Note: the PDK is modified. The flow below ran on ASAP7 with modified .lib files, in which the cells' delays, pin capacitances and power were randomly rescaled. The results are therefore not those of the original ASAP7. The other PDK files (.lef, .gds, wire RC) are unchanged.

### config.mk
export PLATFORM = asap7
export DESIGN_NAME = audio_mixer_nch
export DESIGN_NICKNAME = d
export VERILOG_FILES = /design/src/rtl/audio_mixer_nch.sv
export SDC_FILE = /design/constraint.sdc
export NUM_CORES = 1
export LEC_CHECK = 0
export ABC_AREA = 1
export BC_NLDM_LIB_FILES = /design/modified/asap7sc7p5t_AO_RVT_FF_nldm_211120.lib /design/modified/asap7sc7p5t_INVBUF_RVT_FF_nldm_220122.lib /design/modified/asap7sc7p5t_OA_RVT_FF_nldm_211120.lib /design/modified/asap7sc7p5t_SIMPLE_RVT_FF_nldm_211120.lib /design/modified/asap7sc7p5t_SEQ_RVT_FF_nldm_220123.lib
export BUFFER_PORTS_ARGS = -buffer_cell BUFx2_ASAP7_75t_R
export CORE_ASPECT_RATIO = 0.75
export CORE_MARGIN = 1
export CORE_UTILIZATION = 44
export CORNER = BC
export DETAILED_ROUTE_END_ITERATION = 6
export PLACE_DENSITY = 0.73
export RECOVER_POWER = 100
export SYNTH_ARGS = -nofsm -noshare
export SYNTH_HDL_FRONTEND = slang
export SYNTH_SLANG_ARGS = --single-unit
### constraint.sdc
# times in ps, capacitances in fF
create_clock -name clk -period 480 [get_ports clk]
set_clock_uncertainty 20 [all_clocks]
set_input_delay 24 -clock clk [delete_from_list [all_inputs] [get_ports clk]]
set_output_delay 24 -clock clk [all_outputs]
set_load 10 [all_outputs]
### src/rtl/audio_mixer_nch.sv
// N-channel PCM mixer with per-channel 4-bit left/right volumes, sequential
// multiply-accumulate, output saturation and first-order sigma-delta DACs.
module audio_mixer_nch #(
    parameter int NCH  = 4,
    parameter int W    = 8,
    parameter int OUTW = 10
) (
    input  logic              clk,
    input  logic              rst_n,
    input  logic              sample_stb,
    input  logic [NCH*W-1:0]  ch_data,
    input  logic              cfg_we,
    input  logic [2:0]        cfg_addr,
    input  logic [7:0]        cfg_data,
    output logic [OUTW-1:0]   mix_l,
    output logic [OUTW-1:0]   mix_r,
    output logic              mix_valid,
    output logic              overrun,
    output logic              audio_left,
    output logic              audio_right
);

    localparam int AW = W + 4 + $clog2(NCH + 1);
    localparam int IW = (NCH > 1) ? $clog2(NCH) : 1;
    localparam int CW = (AW > OUTW) ? AW : OUTW + 1;
    localparam logic [CW-1:0] MIX_MAX = CW'((2 ** OUTW) - 1);

    typedef enum logic [1:0] {IDLE, ACC, SAT} state_t;

    state_t        state;
    logic [3:0]    vol_l   [NCH];
    logic [3:0]    vol_r   [NCH];
    logic [3:0]    snap_vl [NCH];
    logic [3:0]    snap_vr [NCH];
    logic [W-1:0]  snap_s  [NCH];
    logic [IW-1:0] idx;
    logic [AW-1:0] acc_l;
    logic [AW-1:0] acc_r;
    logic [AW-1:0] prod_l;
    logic [AW-1:0] prod_r;
    logic [W-1:0]  cur_s;
    logic [3:0]    cur_vl;
    logic [3:0]    cur_vr;
    logic [CW-1:0] scaled_l;
    logic [CW-1:0] scaled_r;
    logic [OUTW:0] dac_l;
    logic [OUTW:0] dac_r;

    // Channel select for the current accumulation step (snapshot copies only).
    always_comb begin
        cur_s  = '0;
        cur_vl = '0;
        cur_vr = '0;
        for (int unsigned i = 0; i < NCH; i++) begin
            if (idx == IW'(i)) begin
                cur_s  = snap_s[i];
                cur_vl = snap_vl[i];
                cur_vr = snap_vr[i];
            end
        end
        prod_l   = AW'(cur_s) * AW'(cur_vl);
        prod_r   = AW'(cur_s) * AW'(cur_vr);
        scaled_l = CW'(acc_l >> 4);
        scaled_r = CW'(acc_r >> 4);
    end

    always_ff @(posedge clk) begin
        if (!rst_n) begin
            state     <= IDLE;
            acc_l     <= '0;
            acc_r     <= '0;
            idx       <= '0;
            mix_l     <= '0;
            mix_r     <= '0;
            mix_valid <= 1'b0;
            overrun   <= 1'b0;
            for (int unsigned i = 0; i < NCH; i++) begin
                vol_l[i]   <= '1;
                vol_r[i]   <= '1;
                snap_vl[i] <= '0;
                snap_vr[i] <= '0;
                snap_s[i]  <= '0;
            end
        end else begin
            mix_valid <= 1'b0;
            for (int unsigned i = 0; i < NCH; i++) begin
                if (cfg_we && (cfg_addr == 3'(i))) begin
                    vol_l[i] <= cfg_data[7:4];
                    vol_r[i] <= cfg_data[3:0];
                end
            end
            case (state)
                IDLE: begin
                    if (sample_stb) begin
                        for (int unsigned i = 0; i < NCH; i++) begin
                            snap_s[i]  <= ch_data[i*W +: W];
                            snap_vl[i] <= vol_l[i];
                            snap_vr[i] <= vol_r[i];
                        end
                        acc_l <= '0;
                        acc_r <= '0;
                        idx   <= '0;
                        state <= ACC;
                    end
                end
                ACC: begin
                    if (sample_stb) overrun <= 1'b1;
                    acc_l <= acc_l + prod_l;
                    acc_r <= acc_r + prod_r;
                    if (idx == IW'(NCH - 1)) begin
                        state <= SAT;
                    end else begin
                        idx <= idx + 1'b1;
                    end
                end
                SAT: begin
                    // A strobe coinciding with the return to IDLE is still busy.
                    if (sample_stb) overrun <= 1'b1;
                    mix_l     <= (scaled_l > MIX_MAX) ? '1 : scaled_l[OUTW-1:0];
                    mix_r     <= (scaled_r > MIX_MAX) ? '1 : scaled_r[OUTW-1:0];
                    mix_valid <= 1'b1;
                    state     <= IDLE;
                end
                default: state <= IDLE;
            endcase
        end
    end

    always_ff @(posedge clk) begin
        if (!rst_n) begin
            dac_l <= '0;
            dac_r <= '0;
        end else begin
            dac_l <= {1'b0, dac_l[OUTW-1:0]} + {1'b0, mix_l};
            dac_r <= {1'b0, dac_r[OUTW-1:0]} + {1'b0, mix_r};
        end
    end

    assign audio_left  = dac_l[OUTW];
    assign audio_right = dac_r[OUTW];

endmodule
### asap7_excerpts/config.mk
# Some lines of asap7/config.mk
# The design's config.mk overrides what is set with ?=.
export DONT_USE_CELLS          = *x1p*_ASAP7* *xp*_ASAP7*
export DONT_USE_CELLS          += SDF* ICG*
export IO_PLACER_H             ?= M4
export IO_PLACER_V             ?= M5
export MIN_ROUTING_LAYER       ?= M2
export MIN_CLK_ROUTING_LAYER   ?= M4
export MAX_ROUTING_LAYER       ?= M7
### asap7_excerpts/tech.lef
# Some lines of asap7/lef/asap7_tech_1x_201209.lef
LAYER M1
  TYPE ROUTING ;
  DIRECTION VERTICAL ;
  PITCH 0.036 ;
  WIDTH 0.018 ;
END M1
LAYER M2
  TYPE ROUTING ;
  DIRECTION HORIZONTAL ;
  WIDTH 0.018 ;
  PITCH 0.045 0.036 ;
END M2
LAYER M3
  TYPE ROUTING ;
  DIRECTION VERTICAL ;
  PITCH 0.036 ;
  WIDTH 0.018 ;
END M3
LAYER M4
  TYPE ROUTING ;
  DIRECTION HORIZONTAL ;
  PITCH 0.048 ;
  WIDTH 0.024 ;
END M4
LAYER M5
  TYPE ROUTING ;
  DIRECTION VERTICAL ;
  PITCH 0.048 ;
  WIDTH 0.024 ;
END M5
LAYER M6
  TYPE ROUTING ;
  DIRECTION HORIZONTAL ;
  PITCH 0.064 ;
  WIDTH 0.032 ;
END M6
LAYER M7
  TYPE ROUTING ;
  DIRECTION VERTICAL ;
  PITCH 0.064 ;
  WIDTH 0.032 ;
  TYPE ROUTING ;
  DIRECTION VERTICAL ;
END M7
# Some lines of asap7/lef/asap7sc7p5t_28_R_1x_220121a.lef
SITE asap7sc7p5t
  CLASS CORE ;
  SIZE 0.054 BY 0.270 ;
END asap7sc7p5t
### asap7_excerpts/setRC.tcl
# Some lines of asap7/setRC.tcl
# kohm/um and fF/um, for estimates until the routed wires are extracted.
set_layer_rc -layer M2 -resistance 4.62311E-02 -capacitance 1.84542E-01
set_layer_rc -layer M3 -resistance 3.63251E-02 -capacitance 1.53955E-01
set_layer_rc -layer M4 -resistance 2.03083E-02 -capacitance 1.89434E-01
set_layer_rc -layer M5 -resistance 1.93005E-02 -capacitance 1.71593E-01
set_layer_rc -layer M6 -resistance 1.18619E-02 -capacitance 1.76146E-01
set_layer_rc -layer M7 -resistance 1.25311E-02 -capacitance 1.47030E-01
set_wire_rc -signal -resistance 3.23151E-02 -capacitance 1.73323E-01
set_wire_rc -clock -resistance 5.13971E-02 -capacitance 1.44549E-01
### asap7_excerpts/modified/cells.lib
/* modified .lib: these are not the original PDK's values */
/* Excerpt of the modified library that the flow read. Cells: for some kinds of gate, the type with
   the most total area after synthesis of run 1. Some cells of the worst setup path after synthesis
   of run 1 are included. Delay tables are given for some arcs of that path, cut to the rows and
   columns near its slews and loads. Where several tables fit an arc's edges, the slowest sets its
   delay; tables that set no delay on this path are left out. Further tables are examples, with
   their first few index points only. Units and nominal conditions, the same in each file, are given
   once. Other cells, attributes and tables are omitted. */
/* /design/modified/asap7sc7p5t_AO_RVT_FF_nldm_211120.lib (modified) */
library (asap7sc7p5t_AO_RVT_FF_nldm_211120) {
  delay_model : table_lookup;
  capacitive_load_unit (1,ff);
  leakage_power_unit : "1pW";
  time_unit : "1ps";
  voltage_unit : "1V";
  nom_voltage : 0.77;
  lu_table_template (delay_template_7x7_x1) {
    variable_1 : input_net_transition;
    variable_2 : total_output_net_capacitance;
  }
  cell (AO22x1_ASAP7_75t_R) {
    area : 0.13122;
    leakage_power () {
      value : 43.1266;
    }
    pin (Y) {
      direction : output;
      function : "(A1 * A2) + (B1 * B2)";
      max_capacitance : 46.08;
      timing () {
        related_pin : "B1";
        timing_sense : positive_unate;
        timing_type : combinational;
        when : "(!A1 * A2 * B2)";
        cell_fall (delay_template_7x7_x1) {
          index_1 ("5, 10");
          index_2 ("0.72, 1.44");
          values ( \
            "11.0997, 12.5683", \
            "11.968, 13.4337" \
          );
        }
      }
    }
    pin (A1) {
      direction : input;
      capacitance : 0.390214;
    }
    pin (A2) {
      direction : input;
      capacitance : 0.424027;
    }
    pin (B1) {
      direction : input;
      capacitance : 0.413117;
    }
    pin (B2) {
      direction : input;
      capacitance : 0.438161;
    }
  }
}
/* /design/modified/asap7sc7p5t_INVBUF_RVT_FF_nldm_220122.lib (modified) */
library (asap7sc7p5t_INVBUF_RVT_FF_nldm_211120) {
  lu_table_template (delay_template_7x7_x1) {
    variable_1 : input_net_transition;
    variable_2 : total_output_net_capacitance;
  }
  power_lut_template (power_template_7x7_x1) {
    variable_1 : input_transition_time;
    variable_2 : total_output_net_capacitance;
  }
  cell (BUFx12f_ASAP7_75t_R) {
    area : 0.26244;
    pin (Y) {
      direction : output;
      function : "A";
      max_capacitance : 368.64;
      timing () {
        related_pin : "A";
        timing_sense : positive_unate;
        timing_type : combinational;
        cell_rise (delay_template_7x7_x1) {
          index_1 ("20, 40");
          index_2 ("5.76, 11.52, 23.04");
          values ( \
            "18.145, 20.3032, 24.0128", \
            "22.0665, 24.2606, 28.0327" \
          );
        }
      }
    }
    pin (A) {
      direction : input;
      capacitance : 2.23751;
    }
  }
  cell (BUFx2_ASAP7_75t_R) {
    area : 0.0729;
    leakage_power () {
      value : 54.7965;
    }
    pin (Y) {
      direction : output;
      function : "A";
      max_capacitance : 92.16;
    }
    pin (A) {
      direction : input;
      capacitance : 0.496256;
    }
  }
  cell (INVx1_ASAP7_75t_R) {
    area : 0.04374;
    leakage_power () {
      value : 24.4622;
    }
    pin (Y) {
      direction : output;
      function : "!A";
      max_capacitance : 46.08;
      timing () {
        related_pin : "A";
        timing_sense : negative_unate;
        timing_type : combinational;
        cell_rise (delay_template_7x7_x1) {
          index_1 ("10, 20");
          index_2 ("0.72, 1.44, 2.88");
          values ( \
            "7.27438, 9.64965, 13.847", \
            "9.55497, 12.7101, 17.6817" \
          );
        }
      }
      internal_power () {
        related_pin : "A";
        rise_power (power_template_7x7_x1) {
          index_1 ("5, 10");
          index_2 ("0.72, 1.44, 2.88");
          values ( \
            "0.204509, 0.210626, 0.215644", \
            "0.196907, 0.200589, 0.204314" \
          );
        }
      }
    }
    pin (A) {
      direction : input;
      capacitance : 0.731576;
    }
  }
}
/* /design/modified/asap7sc7p5t_OA_RVT_FF_nldm_211120.lib (modified) */
library (asap7sc7p5t_OA_RVT_FF_nldm_211120) {
  lu_table_template (delay_template_7x7_x1) {
    variable_1 : input_net_transition;
    variable_2 : total_output_net_capacitance;
  }
  cell (OA22x2_ASAP7_75t_R) {
    area : 0.1458;
    leakage_power () {
      value : 100.281;
    }
    pin (Y) {
      direction : output;
      function : "(A1 * B1) + (A1 * B2) + (A2 * B1) + (A2 * B2)";
      max_capacitance : 92.16;
    }
    pin (A1) {
      direction : input;
      capacitance : 0.513084;
    }
    pin (A2) {
      direction : input;
      capacitance : 0.545656;
    }
    pin (B1) {
      direction : input;
      capacitance : 0.473091;
    }
    pin (B2) {
      direction : input;
      capacitance : 0.519293;
    }
  }
  cell (OAI21x1_ASAP7_75t_R) {
    area : 0.11664;
    pin (Y) {
      direction : output;
      function : "(!A1 * !A2) + (!B)";
      max_capacitance : 46.08;
      timing () {
        related_pin : "B";
        timing_sense : negative_unate;
        timing_type : combinational;
        when : "(!A1 * A2)";
        cell_rise (delay_template_7x7_x1) {
          index_1 ("5, 10");
          index_2 ("2.88, 5.76, 11.52");
          values ( \
            "4.46809, 6.74706, 11.2961", \
            "5.45276, 7.75284, 12.3007" \
          );
        }
      }
    }
    pin (A1) {
      direction : input;
      capacitance : 1.04094;
    }
    pin (A2) {
      direction : input;
      capacitance : 0.906293;
    }
    pin (B) {
      direction : input;
      capacitance : 1.15827;
    }
  }
}
/* /design/modified/asap7sc7p5t_SIMPLE_RVT_FF_nldm_211120.lib (modified) */
library (asap7sc7p5t_SIMPLE_RVT_FF_nldm_250407) {
  lu_table_template (delay_template_7x7) {
    variable_1 : input_net_transition;
    variable_2 : total_output_net_capacitance;
  }
  power_lut_template (power_template_7x7) {
    variable_1 : input_transition_time;
    variable_2 : total_output_net_capacitance;
  }
  cell (AND2x2_ASAP7_75t_R) {
    area : 0.08748;
    cell_leakage_power : 95.0451;
    leakage_power () {
      value : 95.0451;
    }
    pin (Y) {
      direction : output;
      function : "(A * B)";
      max_capacitance : 92.16;
      timing () {
        related_pin : "A";
        timing_sense : positive_unate;
        timing_type : combinational;
        cell_rise (delay_template_7x7) {
          index_1 ("5, 10, 20");
          index_2 ("1.44, 2.88, 5.76");
          values ( \
            "10.1153, 11.8473, 14.8351", \
            "10.7904, 12.5208, 15.5046", \
            "11.9954, 13.7349, 16.7276" \
          );
        }
      }
    }
    pin (A) {
      direction : input;
      capacitance : 0.599459;
    }
    pin (B) {
      direction : input;
      capacitance : 0.611632;
    }
  }
  cell (FAx1_ASAP7_75t_R) {
    area : 0.20412;
    cell_leakage_power : 90.1666;
    leakage_power () {
      value : 90.1666;
    }
    pin (CON) {
      direction : output;
      function : "(!A * !B) + (!A * !CI) + (!B * !CI)";
      max_capacitance : 46.08;
      timing () {
        related_pin : "B";
        timing_sense : negative_unate;
        timing_type : combinational;
        when : "(A * !CI)";
        cell_fall (delay_template_7x7) {
          index_1 ("20, 40");
          index_2 ("1.44, 2.88");
          values ( \
            "13.6846, 17.8616", \
            "17.2212, 22.0148" \
          );
        }
      }
      internal_power () {
        related_pin : "CI";
        rise_power (power_template_7x7) {
          index_1 ("5, 10, 20");
          index_2 ("0.72, 1.44, 2.88");
          values ( \
            "0.55252, 0.556325, 0.559128", \
            "0.544389, 0.550356, 0.55551", \
            "0.531595, 0.540298, 0.548741" \
          );
        }
      }
    }
    pin (SN) {
      direction : output;
      function : "(A * B * !CI) + (A * !B * CI) + (!A * B * CI) + (!A * !B * !CI)";
      max_capacitance : 46.08;
    }
    pin (A) {
      direction : input;
      capacitance : 1.49159;
    }
    pin (B) {
      direction : input;
      capacitance : 1.63665;
    }
    pin (CI) {
      direction : input;
      capacitance : 1.20544;
    }
  }
  cell (NAND2x1_ASAP7_75t_R) {
    area : 0.08748;
    cell_leakage_power : 43.0835;
    leakage_power () {
      value : 43.0835;
    }
    pin (Y) {
      direction : output;
      function : "(!A) + (!B)";
      max_capacitance : 46.08;
      timing () {
        related_pin : "B";
        timing_sense : negative_unate;
        timing_type : combinational;
        cell_fall (delay_template_7x7) {
          index_1 ("5, 10, 20, 40");
          index_2 ("0.72, 1.44");
          values ( \
            "3.25096, 4.23017", \
            "3.97734, 5.14998", \
            "4.81694, 6.37355", \
            "5.76886, 7.85786" \
          );
        }
      }
    }
    pin (A) {
      direction : input;
      capacitance : 0.798445;
    }
    pin (B) {
      direction : input;
      capacitance : 0.799607;
    }
  }
  cell (NOR2x1_ASAP7_75t_R) {
    area : 0.08748;
    cell_leakage_power : 50.9189;
    leakage_power () {
      value : 50.9189;
    }
    pin (Y) {
      direction : output;
      function : "(!A * !B)";
      max_capacitance : 46.08;
    }
    pin (A) {
      direction : input;
      capacitance : 1.10033;
    }
    pin (B) {
      direction : input;
      capacitance : 1.11523;
    }
  }
  cell (NOR2x2_ASAP7_75t_R) {
    area : 0.1458;
    pin (Y) {
      direction : output;
      function : "(!A * !B)";
      max_capacitance : 92.16;
      timing () {
        related_pin : "A";
        timing_sense : negative_unate;
        timing_type : combinational;
        cell_fall (delay_template_7x7) {
          index_1 ("5, 10, 20, 40");
          index_2 ("1.44, 2.88, 5.76, 11.52");
          values ( \
            "7.55658, 9.518, 13.2921, 20.6894", \
            "9.20686, 11.1883, 14.9843, 22.404", \
            "11.68, 14.1918, 18.4078, 25.8826", \
            "15.0175, 18.3213, 23.7916, 32.6898" \
          );
        }
      }
    }
    pin (A) {
      direction : input;
      capacitance : 2.12939;
    }
    pin (B) {
      direction : input;
      capacitance : 2.24885;
    }
  }
  cell (OR4x1_ASAP7_75t_R) {
    area : 0.10206;
    cell_leakage_power : 51.9005;
    leakage_power () {
      value : 51.9005;
    }
    pin (Y) {
      direction : output;
      function : "(A) + (B) + (C) + (D)";
      max_capacitance : 46.08;
      timing () {
        related_pin : "A";
        timing_sense : positive_unate;
        timing_type : combinational;
        cell_rise (delay_template_7x7) {
          index_1 ("5, 10");
          index_2 ("0.72, 1.44, 2.88");
          values ( \
            "6.84699, 8.26071, 10.912", \
            "7.8253, 9.24072, 11.8998" \
          );
        }
      }
    }
    pin (A) {
      direction : input;
      capacitance : 0.709484;
    }
    pin (B) {
      direction : input;
      capacitance : 0.662737;
    }
    pin (C) {
      direction : input;
      capacitance : 0.661321;
    }
    pin (D) {
      direction : input;
      capacitance : 0.680878;
    }
  }
  cell (XNOR2x2_ASAP7_75t_R) {
    area : 0.16038;
    pin (Y) {
      direction : output;
      function : "(A * B) + (!A * !B)";
      max_capacitance : 92.16;
      timing () {
        related_pin : "B";
        timing_sense : non_unate;
        timing_type : combinational;
        cell_rise (delay_template_7x7) {
          index_1 ("5, 10");
          index_2 ("1.44, 2.88, 5.76");
          values ( \
            "14.8047, 16.4641, 19.4293", \
            "15.876, 17.5303, 20.4991" \
          );
        }
      }
    }
    pin (A) {
      direction : input;
      capacitance : 1.09306;
    }
    pin (B) {
      direction : input;
      capacitance : 1.02448;
    }
  }
  cell (XOR2x2_ASAP7_75t_R) {
    area : 0.16038;
    cell_leakage_power : 100.941;
    leakage_power () {
      value : 100.941;
    }
    pin (Y) {
      direction : output;
      function : "(A * !B) + (!A * B)";
      max_capacitance : 92.16;
    }
    pin (A) {
      direction : input;
      capacitance : 1.00578;
    }
    pin (B) {
      direction : input;
      capacitance : 1.09256;
    }
  }
}
/* /design/modified/asap7sc7p5t_SEQ_RVT_FF_nldm_220123.lib (modified) */
library (asap7sc7p5t_SEQ_RVT_FF_nldm_220123) {
  lu_table_template (delay_template_7x7) {
    variable_1 : input_net_transition;
    variable_2 : total_output_net_capacitance;
  }
  power_lut_template (passive_power_template_7x1) {
    variable_1 : input_transition_time;
  }
  cell (DFFHQNx1_ASAP7_75t_R) {
    area : 0.2916;
    leakage_power () {
      value : 81.3769;
    }
    pin (QN) {
      direction : output;
      function : "IQN";
      max_capacitance : 46.08;
      timing () {
        related_pin : "CLK";
        timing_sense : non_unate;
        timing_type : rising_edge;
        cell_rise (delay_template_7x7) {
          index_1 ("5, 10");
          index_2 ("1.44, 2.88, 5.76");
          values ( \
            "33.7484, 38.7049, 47.001", \
            "35.1436, 40.1057, 48.4205" \
          );
        }
      }
    }
    pin (CLK) {
      direction : input;
      capacitance : 0.469809;
      internal_power () {
        when : "(!D * !QN)";
        fall_power (passive_power_template_7x1) {
          index_1 ("5, 10");
          values ( \
            "0.912422, 0.905057" \
          );
        }
      }
    }
    pin (D) {
      direction : input;
      capacitance : 0.559215;
    }
    ff (IQN,IQNN) {
      clocked_on : "CLK";
      next_state : "!D";
    }
  }
}
The following results are with the modified .lib, not the original.
# ---- Word level (Yosys, flattened, before mapping)
# Memories as Yosys holds them, arrays and structs flattened.
# Index checks and enable logic that the tools add are counted.
dict set report classes {
  n_addsub 5
  n_mul 2
  n_lt_le_gt_ge 2
  eq_ne 11
  n_mux 61
  n_bitwise 20
  n_reduce_logical 13
}
# operator count
set ops {}
lappend ops {{$mux W4} 24}
lappend ops {{$mux W8} 8}
lappend ops {{$pmux W15 S2} 2}
lappend ops {{$add A15 B12 Y15} 2}
lappend ops {{$mul A8 B4 Y12} 2}
lappend ops {{$add A10 B10 Y11} 2}
lappend ops {{$gt A11 B10 Y1 const B} 2}
lappend ops {{$mux W10} 2}
lappend ops {{$or A1 B1 Y1} 20}
lappend ops {{$mux W1} 18}
lappend ops {{$mux W15} 1}
lappend ops {{$mux W2} 4}
lappend ops {{$pmux W2 S2} 2}
lappend ops {{$eq A2 B2 Y1 const B} 3}
lappend ops {{$eq A3 B2 Y1 const B} 2}
lappend ops {{$ne A2 B2 Y1 const B} 3}
lappend ops {{$reduce_and A2 Y1} 3}
lappend ops {{$eq A2 B1 Y1 const B} 2}
lappend ops {{$logic_and A1 B1 Y1} 4}
lappend ops {{$logic_not A2 Y1} 2}
lappend ops {{$eq A3 B1 Y1 const B} 1}
lappend ops {{$logic_not A3 Y1} 1}
lappend ops {{$reduce_and A3 Y1} 1}
lappend ops {{$add A2 B1 Y2 const B} 1}
lappend ops {{2 further kinds} 2}
dict set report totals {
  reg_bits 78
  mem_bits_rw 96
  in_bits 47
  out_inout_bits 24
  elab_cells 129
  n_memories 5
}
# name words word_bits read_ports rd_ports_with_merged_regs write_ports line_no
set memory_table {}
lappend memory_table {snap_s 4 8 4 0 4 35} ;# logic [W-1:0] snap_s [NCH];
lappend memory_table {snap_vl 4 4 4 0 4 33} ;# logic [3:0] snap_vl [NCH];
lappend memory_table {snap_vr 4 4 4 0 4 34} ;# logic [3:0] snap_vr [NCH];
lappend memory_table {vol_l 4 4 4 0 4 31} ;# logic [3:0] vol_l [NCH];
lappend memory_table {vol_r 4 4 4 0 4 32} ;# logic [3:0] vol_r [NCH];

# ---- Logic depth before layout (Yosys ltp)
# Gate-level depths: netlist of run 1.
dict set report logic_depth {
  depth_word 8
  ltp_mapped 26
  ltp_nobuf 25
}

# ---- Worst setup path before layout of run 1
# Ideal clock, no wire load.
dict set report synth_path {
  kind {register to register}
  startpoint {reg idx[1]}
  endpoint {reg acc_r[9]}
  setup_time_ps 13.5
  arrival_time_ps 337.4
  t_required_ps 446.5
  setup_slack_ps 109.2
  path_stages_with_launch 24
  path_buffers 2
  synth_period_minus_slack_ps 370.8
  path_cell_list {DFFHQNx1 > BUFx12f > NOR2x2 > INVx2 > BUFx6f > OAI21x1 > OAI21x1 > INVx1 > NOR2x1 > FAx1 > INVx1 > FAx1 > FAx1 > FAx1 > FAx1 > INVx1 > OAI21x1 > NAND2x1 > NAND2x1 > NAND2x1 > AO22x1 > XNOR2x2 > AO21x1 > AND2x2}
}
dict set report synth_between {
  elab_chain_len 8
  elab_cells_between_ends 15
  classes_between {add/sub: 1; mul: 1; eq/ne: 3; mux: 9; reduce/logical: 1}
}
# element line_no
set synth_rtl {}
lappend synth_rtl {{start: declaration} 36} ;# logic [IW-1:0] idx;
lappend synth_rtl {{start signal: assignment} 113} ;# idx <= idx + 1'b1;
lappend synth_rtl {{$logic_not A2 Y1} 55} ;# if (idx == IW'(i)) begin
lappend synth_rtl {{$mux W8 / $mux W4 (equally long branches) (4 in a row)} 55}
lappend synth_rtl {{$mul A8 B4 Y12 (*)} 62} ;# prod_r = AW'(cur_s) * AW'(cur_vr);
lappend synth_rtl {{$add A15 B12 Y15 (*)} 109} ;# acc_r <= acc_r + prod_r;
lappend synth_rtl {{$pmux W15 S2 (*)} 92} ;# case (state)
lappend synth_rtl {{end signal: assignment} 109}
lappend synth_rtl {{end: declaration} 38} ;# logic [AW-1:0] acc_r;
# Every way passes the cells marked *; elsewhere a longest branch is shown, timed or not.
# A chain may end at the register's enable or synchronous reset.

# ---- Worst setup path after layout of run 1
dict set report layout_path {
  startpoint {reg idx[1]}
  endpoint {reg acc_l[14]}
}
dict set report layout_between {
  elab_chain_len 8
  elab_cells_between_ends 15
  classes_between {add/sub: 1; mul: 1; eq/ne: 3; mux: 9; reduce/logical: 1}
}
# element line_no
set layout_rtl {}
lappend layout_rtl {{$logic_not A2 Y1} 55}
lappend layout_rtl {{$mux W8 / $mux W4 (equally long branches) (4 in a row)} 55}
lappend layout_rtl {{$mul A8 B4 Y12 (*)} 61} ;# prod_l = AW'(cur_s) * AW'(cur_vl);
lappend layout_rtl {{$add A15 B12 Y15 (*)} 108} ;# acc_l <= acc_l + prod_l;
lappend layout_rtl {{$pmux W15 S2 (*)} 92}
lappend layout_rtl {{end signal: assignment} 108}
lappend layout_rtl {{end: declaration} 37} ;# logic [AW-1:0] acc_l;
# Marked as above.

# ---- Use of the excerpt's cells after synthesis of run 1
# lib_cell count area_um2
set synth_cell_usage {}
lappend synth_cell_usage {DFFHQNx1 174 50.738}
lappend synth_cell_usage {INVx1 268 11.722}
lappend synth_cell_usage {FAx1 54 11.022}
lappend synth_cell_usage {AO22x1 72 9.448}
lappend synth_cell_usage {NAND2x1 91 7.961}
lappend synth_cell_usage {AND2x2 78 6.823}
lappend synth_cell_usage {NOR2x1 55 4.811}
lappend synth_cell_usage {BUFx2 57 4.155}
lappend synth_cell_usage {OA22x2 28 4.082}
lappend synth_cell_usage {XOR2x2 25 4.010}
lappend synth_cell_usage {OAI21x1 25 2.916}
lappend synth_cell_usage {OR4x1 20 2.041}
lappend synth_cell_usage {XNOR2x2 5 0.802}
lappend synth_cell_usage {BUFx12f 1 0.262}
lappend synth_cell_usage {NOR2x2 1 0.146}
lappend synth_cell_usage {{other types (22)} 268 32.251}
lappend synth_cell_usage {total 1222 153.192}

# ---- Slew, load and delay along the worst setup path after synthesis of run 1
# Ideal clock, no wire load.
dict set report synth_path_start {
  kind {register to register}
  launch_clock_arrival_ps 0.0
}
# lib_cell pins edges input_slew_ps fanout load_fF cell_delay_ps
set synth_arcs {}
lappend synth_arcs {DFFHQNx1 CLK->QN rise->rise 0.0 2 2.97 37.6}
lappend synth_arcs {BUFx12f A->Y rise->rise 24.0 10 11.09 20.9}
lappend synth_arcs {NOR2x2 A->Y rise->fall 12.1 5 4.75 14.4}
lappend synth_arcs {INVx2 A->Y fall->rise 23.5 2 2.20 11.4}
lappend synth_arcs {BUFx6f A->Y rise->rise 13.6 10 8.89 19.5}
lappend synth_arcs {OAI21x1 B->Y rise->fall 14.2 1 1.16 5.7}
lappend synth_arcs {OAI21x1 B->Y fall->rise 6.9 6 4.14 5.8}
lappend synth_arcs {INVx1 A->Y rise->fall 18.1 3 3.31 16.3}
lappend synth_arcs {NOR2x1 B->Y fall->rise 21.7 1 1.20 12.3}
lappend synth_arcs {FAx1 CI->SN rise->fall 15.7 1 0.73 20.6}
lappend synth_arcs {INVx1 A->Y fall->rise 14.1 1 1.20 10.0}
lappend synth_arcs {FAx1 CI->SN rise->rise 12.3 1 1.20 23.3}
lappend synth_arcs {FAx1 CI->SN rise->rise 23.4 1 1.63 29.2}
lappend synth_arcs {FAx1 B->CON rise->fall 28.9 3 2.35 18.1}
lappend synth_arcs {FAx1 CI->CON fall->rise 24.1 1 0.73 13.3}
lappend synth_arcs {INVx1 A->Y rise->fall 19.8 2 2.11 13.3}
lappend synth_arcs {OAI21x1 A1->Y fall->rise 16.4 1 0.80 6.5}
lappend synth_arcs {NAND2x1 B->Y rise->fall 7.8 1 0.80 3.8}
lappend synth_arcs {NAND2x1 B->Y fall->rise 4.6 4 3.12 8.2}
lappend synth_arcs {NAND2x1 B->Y rise->fall 15.2 2 1.08 5.1}
lappend synth_arcs {AO22x1 B1->Y fall->fall 6.4 1 0.93 11.8}
lappend synth_arcs {XNOR2x2 B->Y fall->rise 5.8 1 0.58 14.0}
lappend synth_arcs {AO21x1 A1->Y rise->rise 4.7 1 0.60 7.4}
lappend synth_arcs {AND2x2 A->Y rise->rise 4.8 1 0.56 9.0}
dict set report synth_path_end {
  arrival_time_ps 337.4
  t_required_ps 446.5
  setup_slack_ps 109.2
}

The following results are with the modified .lib, not the original.
==> out/qor.json, run 1 <==
{
  "route": {
    "detail_route.vias_per_cell": 6.96,
    "drt_iter0_markers": 329,
    "detail_route.wl_per_cell_um": 2.01,
    "drt-pass1-iter-count": 4,
    "m3_wirelength_mm": 1.51,
    "num_vias": 11100,
    "routed_wl_mm": 3.21,
    "final_antenna_net_count": 0,
    "m4WireLength_um": 340,
    "drcViolationCount": 0,
    "routedLengthm2_mm": 1.31
  },
  "timing": {
    "fin_setup_tns_ps": 0,
    "final_worst_path_period_need_ps": 435,
    "slew_headroom": 0.323,
    "min_period_over_period": 0.907,
    "finalHoldViolations": 0,
    "tightestPinTransition_ps": 217,
    "max_freq_mhz": 2300,
    "finalSetupViolations": 0,
    "fin_hold_ws_ps": 2.59,
    "rsz0062_at_grt": "false",
    "final-max-slew-violation-count": 0
  },
  "power_and_ir_drop": {
    "p_clk_frac": 0.458,
    "leakage_uw": 0.0776,
    "total_power_uw": 1890,
    "internal_power_uw": 1470,
    "p_sw_uw": 420,
    "power.share.sequential": 0.388,
    "power.density_nw_per_um2": 10400,
    "power.ir.vdd_worst_uv": 5850,
    "combinationalPowerShare": 0.153,
    "power.share.switching": 0.223
  },
  "floorplan": {
    "row_count": 59,
    "die_area_um2": 428,
    "dieHeight_um": 18.2,
    "start_util": 0.447,
    "num_io_pins": 71,
    "core_region_um2": 342,
    "horizontal_die_dimension_um": 23.5
  },
  "synthesis": {
    "synth.lib_cells_used.distinct": 37,
    "synth-warning-count": 1,
    "synthesis.area_um2": 153,
    "postSynthCellCount": 1222,
    "post_synthesis_register_bit_count": 174,
    "synth-seq-area-share": 0.331,
    "syn_nets": 1323,
    "avgSynthCellArea_um2": 0.125
  },
  "global_route": {
    "globalRoute.totalOverflow": 0,
    "groute.usage.overall": 0.0943,
    "grt_start_max_net_pins": 66,
    "grt_first_pass_wirelength_mm": 5.16,
    "grt_pass1_vias": 10300
  },
  "final_layout": {
    "sequential_cell_area_um2": 50.7,
    "layout-area-overhead-vs-synth_pct": 18.5,
    "fillers": 1561,
    "drive_gt1_frac": 0.368,
    "antenna_cells": 0,
    "num-nets-final": 1566,
    "multi_input_comb_area_um2": 85.3
  },
  "cts": {
    "cts_sinks": 174,
    "clk_pin_slew_worst_paths_ps": 15,
    "worst_skew_pair.late_latency_ps": 70,
    "number_of_buffers_on_the_longest_clock_path": 2,
    "cts_root_buf": "BUFx8_ASAP7_75t_R",
    "setup_buffers_after_cts": 0,
    "htree_num_levels": 4,
    "cts_tree": "built",
    "numCtsBuffers": 17
  },
  "setup_path": {
    "worst-r2r-cell-count": 20,
    "worstSetupPathDepth": 20,
    "timing.critical_path.fanout_max": 13,
    "crit_path_end": "acc_l[14]$_SDFFE_PN0P_",
    "worst_path_max_delay_cell": "DFFHQNx1_ASAP7_75t_R",
    "worst-endpoint-arrival_ps": 471,
    "worst-setup-path-type": "flop to flop",
    "cp_cell_sequence": "INVx1, NAND2x1, INVx1, AO22x1, OAI22x1, NOR2x1, FAx1, INVx1, FAx1, INVx1, FAx1, XOR2x2, AND2x2, NAND2x1, AOI211x1, NAND3x1, NAND2x1, OAI21x1, NAND2x1, OAI21x1",
    "ff2ff_setup_slack_ps": 45,
    "critPathMaxStageDelay_ps": 55,
    "worst_ep_required_time_ps": 515,
    "reg2reg_to": "acc_l[14]$_SDFFE_PN0P_",
    "worst_flop_to_flop_path_startpoint": "idx[1]$_SDFFE_PN0P_",
    "critical_path.n_buffers_inverters": 4,
    "timing.critical_path.to_type": "flop",
    "cpLargestDelayFamily": "adder cells",
    "crit_path_start": "idx[1]$_SDFFE_PN0P_",
    "crit_path_start_kind": "flop"
  },
  "worst_hold_path": {
    "hold_path.class": "primary input to flop"
  },
  "run_status": {
    "outcome": "completed"
  },
  "place": {
    "place.port_buffers": 70,
    "finalWeightedCongestion": 0.581,
    "half_perimeter_wire_length_after_detailed_placement_mm": 2.13
  },
  "flow_run": {
    "number_of_max_capacitance_violations_reported": 0
  }
}
==> kinds of logic after synthesis <==
| group | synth area share |
|---|---|
| AO/OA/AOI/OAI | 0.234 |
| XOR/XNOR | 0.0314 |
| adder cells (fa/ha/maj) | 0.0762 |
| buffers and inverters | 0.112 |
| flip-flops | 0.331 |
| AND/OR/NAND/NOR | 0.216 |
==> worst register-to-register path: stages (launching register included) <==
cell                  delay [ps]
DFFHQNx1_ASAP7_75t_R          55
INVx1_ASAP7_75t_R             51
NAND2x1_ASAP7_75t_R           19
INVx1_ASAP7_75t_R             21
AO22x1_ASAP7_75t_R            17
OAI22x1_ASAP7_75t_R           18
NOR2x1_ASAP7_75t_R            20
FAx1_ASAP7_75t_R              28
INVx1_ASAP7_75t_R             12
FAx1_ASAP7_75t_R              22
INVx1_ASAP7_75t_R             11
FAx1_ASAP7_75t_R              48
XOR2x2_ASAP7_75t_R            23
AND2x2_ASAP7_75t_R            10
NAND2x1_ASAP7_75t_R            9
AOI211x1_ASAP7_75t_R          10
NAND3x1_ASAP7_75t_R           11
NAND2x1_ASAP7_75t_R            5
OAI21x1_ASAP7_75t_R            7
NAND2x1_ASAP7_75t_R            5
OAI21x1_ASAP7_75t_R            3
==> final cells by class <==
cell class / count / share of cell area
clock buffer: 19 / 0.0323
clock inverter: 13 / 0.0173
inverter: 274 / 0.0666
tap: 118 / 0.0190
multi-input combinational: 711 / 0.470
timing repair buffer: 287 / 0.115
sequential: 174 / 0.280
==> flip-flops by register name (all words and copies together), names as in the netlist <==
signal and count:
acc_r 15, dac_r 11, mix_l 10, mix_valid 1, snap_s 32, acc_l 15, overrun 1, mix_r 10
vol_l 16, vol_r 16, state 2, dac_l 11, idx 2, snap_vl 16, snap_vr 16
==> per-layer routing <==
metal / share of wire / vias up / track usage
M4: 0.11 / 57 / 0.0278
M6: 0 / 0 / 0
M3: 0.47 / 601 / 0.181
M2: 0.41 / 6145 / 0.233
M1: - / 4298 / -
M5: 0.017 / 0 / 0.0191
M7: 0 / - / 0
==> synthesized netlist by cell type <==
master | instances | area, um^2
INVx1_ASAP7_75t_R | 268 | 11.7
DFFHQNx1_ASAP7_75t_R | 174 | 50.7
NAND2x1_ASAP7_75t_R | 91 | 7.96
AND2x2_ASAP7_75t_R | 78 | 6.82
AO22x1_ASAP7_75t_R | 72 | 9.45
BUFx2_ASAP7_75t_R | 57 | 4.16
NOR2x1_ASAP7_75t_R | 55 | 4.81
FAx1_ASAP7_75t_R | 54 | 11.0
AOI21x1_ASAP7_75t_R | 48 | 5.60
AO21x1_ASAP7_75t_R | 37 | 3.24
NAND3x1_ASAP7_75t_R | 31 | 4.97
OA22x2_ASAP7_75t_R | 28 | 4.08
OA211x2_ASAP7_75t_R | 25 | 2.92
OA21x2_ASAP7_75t_R | 25 | 2.55
OAI21x1_ASAP7_75t_R | 25 | 2.92
XOR2x2_ASAP7_75t_R | 25 | 4.01
OR4x1_ASAP7_75t_R | 20 | 2.04
AND3x1_ASAP7_75t_R | 19 | 1.66
AO32x1_ASAP7_75t_R | 12 | 1.40
AOI22x1_ASAP7_75t_R | 11 | 1.60
NAND2x2_ASAP7_75t_R | 11 | 1.60
OAI22x1_ASAP7_75t_R | 9 | 1.31
OR2x2_ASAP7_75t_R | 9 | 0.787
INVx2_ASAP7_75t_R | 5 | 0.292
MAJx2_ASAP7_75t_R | 5 | 0.656
NAND3x2_ASAP7_75t_R | 5 | 1.46
XNOR2x2_ASAP7_75t_R | 5 | 0.802
BUFx6f_ASAP7_75t_R | 3 | 0.437
OR5x1_ASAP7_75t_R | 3 | 0.350
AND2x4_ASAP7_75t_R | 2 | 0.292
AOI211x1_ASAP7_75t_R | 2 | 0.350
AOI221x1_ASAP7_75t_R | 2 | 0.408
BUFx3_ASAP7_75t_R | 2 | 0.175
AND5x1_ASAP7_75t_R | 1 | 0.117
BUFx12f_ASAP7_75t_R | 1 | 0.262
INVx3_ASAP7_75t_R | 1 | 0.0729
NOR2x2_ASAP7_75t_R | 1 | 0.146
==> power by group through the flow <==
stage,clock [uW],combinational (uW),sequential (uW)
detailed placement,0,233,755
floorplan,0,205,754
CTS,868,286,733
finish,865,289,733
global route,890,301,733
global placement,0,232,755
==> worst min path at each step <==
stage / to / slack, ps / cells past startpoint / start
2_1_floorplan: snap_s[0][0]$_SDFFCE_PN0P_ / 4 / 1 / ch_data[0]
3_3_place_gp: vol_r[2][3]$_SDFFCE_PN1P_ / 9 / 1 / vol_r[2][3]$_SDFFCE_PN1P_
3_5_place_dp: vol_l[2][2]$_SDFFCE_PN1P_ / 9 / 1 / vol_l[2][2]$_SDFFCE_PN1P_
4_1_cts: snap_s[3][2]$_SDFFCE_PN0P_ / 0.3 / 6 / ch_data[26]
5_1_grt: snap_s[2][7]$_SDFFCE_PN0P_ / 0.2 / 6 / ch_data[23]
6_report: idx[0]$_SDFFE_PN0P_ / 3 / 6 / sample_stb
==> per-stage QoR <==
stage,instances,instance area [um^2],worst slack [ps],utilization
floorplan,1222,153,109,-
global placement,1352,157,59.3,0.459
detailed placement,1352,157,49.8,0.459
CTS,1596,182,51.6,0.530
global route,1596,181,26.3,0.530
finish,1596,181,44.7,0.530
==> cell usage in the layout (no fill, tap or decap), types with 3 or more instances in the layout <==
master,Yosys,routed
NAND3x2_ASAP7_75t_R,5,5
AND3x1_ASAP7_75t_R,19,19
BUFx2_ASAP7_75t_R,57,285
NOR2x1_ASAP7_75t_R,55,55
INVx2_ASAP7_75t_R,5,5
DFFHQNx1_ASAP7_75t_R,174,174
NAND2x2_ASAP7_75t_R,11,11
OR2x2_ASAP7_75t_R,9,9
AOI21x1_ASAP7_75t_R,48,48
AO32x1_ASAP7_75t_R,12,12
INVx1_ASAP7_75t_R,268,268
OAI21x1_ASAP7_75t_R,25,25
XOR2x2_ASAP7_75t_R,25,25
MAJx2_ASAP7_75t_R,5,5
OAI22x1_ASAP7_75t_R,9,9
FAx1_ASAP7_75t_R,54,54
AO21x1_ASAP7_75t_R,37,37
NAND3x1_ASAP7_75t_R,31,31
AND2x2_ASAP7_75t_R,78,79
OR4x1_ASAP7_75t_R,20,20
CKINVDCx5p33_ASAP7_75t_R,0,3
OA21x2_ASAP7_75t_R,25,25
OR5x1_ASAP7_75t_R,3,3
BUFx16f_ASAP7_75t_R,0,16
AOI22x1_ASAP7_75t_R,11,11
XNOR2x2_ASAP7_75t_R,5,5
OA22x2_ASAP7_75t_R,28,28
OA211x2_ASAP7_75t_R,25,25
AO22x1_ASAP7_75t_R,72,72
NAND2x1_ASAP7_75t_R,91,91
==> timing repair <==
item / 4_1_cts / 5_1_grt
hold buffers: 212 / 0
endpoints found under the hold margin: 102 / 0
resized for setup: 0 / 0
No activity file was read; power rests on OpenSTA's default activity.
==> run 2: changes to the inputs <==
ABC_AREA = not set   (was 1)
The following results are with the modified .lib, not the original.
==> out/qor.json, run 2 <==
{
  "run_status": {
    "outcome": "finished, violations left",
    "failed_checks": "max-slew violations"
  },
  "cts": {
    "numCtsBuffers": 17,
    "number_of_buffers_on_the_longest_clock_path": 2,
    "cts_tree": "built",
    "htree_num_levels": 4,
    "setup_buffers_after_cts": 0,
    "worst_skew_pair.late_latency_ps": 67,
    "cts_root_buf": "BUFx8_ASAP7_75t_R",
    "cts_repair_resized_insts": 0,
    "clk_pin_slew_worst_paths_ps": 13,
    "cts_sinks": 174
  },
  "final_layout": {
    "fillers": 1552,
    "drive_gt1_frac": 0.472,
    "multi_input_comb_area_um2": 85.9,
    "layout-area-overhead-vs-synth_pct": 16.7,
    "layout_common_cells": "BUFx2_ASAP7_75t_R (294), INVx1_ASAP7_75t_R (195), DFFHQNx1_ASAP7_75t_R (174)",
    "layout_commonest_cell": "BUFx2_ASAP7_75t_R",
    "utilization": 0.520,
    "num-nets-final": 1492,
    "largest_register_ff_count": 32,
    "stdcell_area_um2": 178,
    "antenna_cells": 0,
    "sequential_cell_area_um2": 50.7,
    "largest-register": "snap_s"
  },
  "synthesis": {
    "synthDominantAreaCellType": "DFFHQNx1_ASAP7_75t_R",
    "post_synthesis_register_bit_count": 174,
    "postSynthCellCount": 1159,
    "synthesis.area_um2": 152,
    "syn_nets": 1260,
    "synth.lib_cells_used.distinct": 44,
    "synth.top_cell.area_share": 0.333,
    "postSynth.asyncResetShare": 0,
    "yosysMostFrequentCell": "INVx1_ASAP7_75t_R",
    "synth-warning-count": 1,
    "avgSynthCellArea_um2": 0.131,
    "synth.cells.most_frequent": "INVx1_ASAP7_75t_R (195), DFFHQNx1_ASAP7_75t_R (174), AND2x2_ASAP7_75t_R (117), BUFx2_ASAP7_75t_R (76), FAx1_ASAP7_75t_R (54)",
    "synth-seq-area-share": 0.333,
    "synthFlopType": "DFFHQNx1_ASAP7_75t_R",
    "yosys-top-cells-area": "DFFHQNx1_ASAP7_75t_R (33%), FAx1_ASAP7_75t_R (7.2%), AND2x2_ASAP7_75t_R (6.7%)"
  },
  "setup_path": {
    "timing.critical_path.to_type": "flop",
    "worst-r2r-cell-count": 21,
    "crit_path_start_kind": "flop",
    "timing.critical_path.fanout_max": 22,
    "worst-setup-path-type": "flop to flop",
    "worst-endpoint-arrival_ps": 481,
    "ff2ff_setup_slack_ps": 36,
    "critPathMaxStageDelay_ps": 72,
    "reg2reg_to": "acc_l[13]$_SDFFE_PN0P_",
    "critPathMostFrequentCell": "FAx1_ASAP7_75t_R",
    "worst_ep_required_time_ps": 517,
    "cp_cell_sequence": "BUFx6f, AND2x2, AO211x2, NAND2x1, AND2x2, XNOR2x2, AND3x1, NOR2x1, FAx1, FAx1, INVx1, FAx1, FAx1, MAJx2, OA221x2, OR2x2, AOI211x1, OR3x1, AO221x1, AND4x1, OA31x2",
    "worst_flop_to_flop_path_startpoint": "idx[0]$_SDFFE_PN0P_",
    "worst_path_max_delay_cell": "DFFHQNx1_ASAP7_75t_R"
  },
  "timing": {
    "slew_headroom": -0.128,
    "finalSetupViolations": 0,
    "final_worst_path_period_need_ps": 444,
    "tightestPinTransition_ps": 361,
    "fin_hold_ws_ps": 3.24,
    "finalHoldViolations": 0,
    "max_freq_mhz": 2250,
    "min_period_over_period": 0.926,
    "rsz0062_at_grt": "false",
    "final-max-slew-violation-count": 72,
    "fin_setup_tns_ps": 0
  },
  "worst_hold_path": {
    "timing.hold.worst.start": "vol_r[3][1]$_SDFFCE_PN1P_",
    "hold_path.class": "flop to flop",
    "hold_path_depth": 1,
    "worstHoldEndpoint": "snap_vr[3][1]$_SDFFCE_PN0P_"
  },
  "floorplan": {
    "dieHeight_um": 18.1,
    "row_count": 59,
    "start_util": 0.446,
    "die_area_um2": 425,
    "core_region_um2": 342,
    "horizontal_die_dimension_um": 23.5,
    "num_io_pins": 71
  },
  "power_and_ir_drop": {
    "power.density_nw_per_um2": 10900,
    "power.ir.vdd_worst_uv": 6850,
    "total_power_uw": 1940,
    "leakage_uw": 0.0811
  },
  "global_route": {
    "groute.usage.overall": 0.0904,
    "grt_pass1_vias": 10300,
    "grt_first_pass_wirelength_mm": 4.98,
    "globalRoute.totalOverflow": 0,
    "grt_start_max_net_pins": 101
  },
  "route": {
    "drt_iter0_markers": 351,
    "routed_wl_mm": 3.12,
    "detail_route.wl_per_cell_um": 2.05,
    "detail_route.vias_per_cell": 7.09,
    "final_antenna_net_count": 0,
    "num_vias": 10800,
    "drt-pass1-iter-count": 4,
    "drcViolationCount": 0
  },
  "place": {
    "place_area_um2": 155,
    "finalWeightedCongestion": 0.568,
    "place.port_buffers": 70,
    "half_perimeter_wire_length_after_detailed_placement_mm": 1.97
  },
  "flow_run": {
    "number_of_max_capacitance_violations_reported": 0
  }
}
==> run 2: cell count changes after synthesis, sizes merged, moves of 24 or more <==
cell / delta
AO22: -32
AOI21: -37
NAND2: -66
XNOR2: +38
AND2: +37
AO211: +26
OR3: +38
OAI22: +30
AND3: +25
OA21: +26
NAND3: -35
INV: -76
MAJ: +24
OA22: -26
==> run 2: logic make-up after synthesis <==
| family | count (synthesis) | share of synthesized area |
|---|---|---|
| flops | 174 | 0.333 |
| buf+inv | 282 | 0.103 |
| simple gates | 300 | 0.176 |
| compound gates | 259 | 0.227 |
| xor+xnor | 61 | 0.0642 |
| fa+ha+maj | 83 | 0.0974 |
==> run 2: power by group <==
part           total [uW]  switching (uW)  internal (uW)
combinational         365             156            209
sequential            743            18.3            724
clock                 830             237            594
==> run 2: metal layers <==
layer	up-vias	global-route usage	wire length, um
M7	-	0	0
M6	0	0	0
M5	0	0.0216	85
M4	112	0.0219	251
M3	608	0.189	1560
M2	5910	0.207	1220
M1	4168	-	-
==> run 2: worst max path at each step <==
stage	to	cells after the start	slack, ps	from
3_3_place_gp	acc_l[13]$_SDFFE_PN0P_	21	47	idx[0]$_SDFFE_PN0P_
4_1_cts	acc_l[13]$_SDFFE_PN0P_	21	44	idx[0]$_SDFFE_PN0P_
6_report	acc_l[13]$_SDFFE_PN0P_	21	36	idx[0]$_SDFFE_PN0P_
2_1_floorplan	acc_l[13]$_SDFFE_PN0P_	22	71	idx[0]$_SDFFE_PN0P_
3_5_place_dp	acc_l[13]$_SDFFE_PN0P_	21	43	idx[0]$_SDFFE_PN0P_
5_1_grt	acc_l[13]$_SDFFE_PN0P_	21	23	idx[0]$_SDFFE_PN0P_
==> run 2: final cells by class <==
cell class,instances,share of cell area
clock inverter,11,0.00566
multi-input combinational,703,0.484
timing repair buffer,297,0.122
tap,118,0.0194
sequential,174,0.286
inverter,198,0.0493
clock buffer,21,0.0340
==> run 2: stage by stage <==
stage	setup slack, ps	std cells
3_5_place_dp	43.1	1268
2_1_floorplan	70.6	1159
4_1_cts	44.4	1522
3_3_place_gp	46.6	1268
6_report	35.7	1522
5_1_grt	22.8	1522
==> run 2: what timing repair did <==
item                                    CTS  global route
hold buffers                            222             0
hold endpoints to repair                 83             0
endpoints found under the setup margin    0             0
==> run 2: worst max-delay path: cells and delay by family (launching register included) <==
kind | cells | cell delay (ps)
AOI/OAI and AO/OA | 5 | 60
xor gates and xnor gates | 1 | 16
adders and majority gates | 5 | 98
buffers and inverters | 2 | 48
DFF | 1 | 72
and+or+nand+nor | 8 | 112
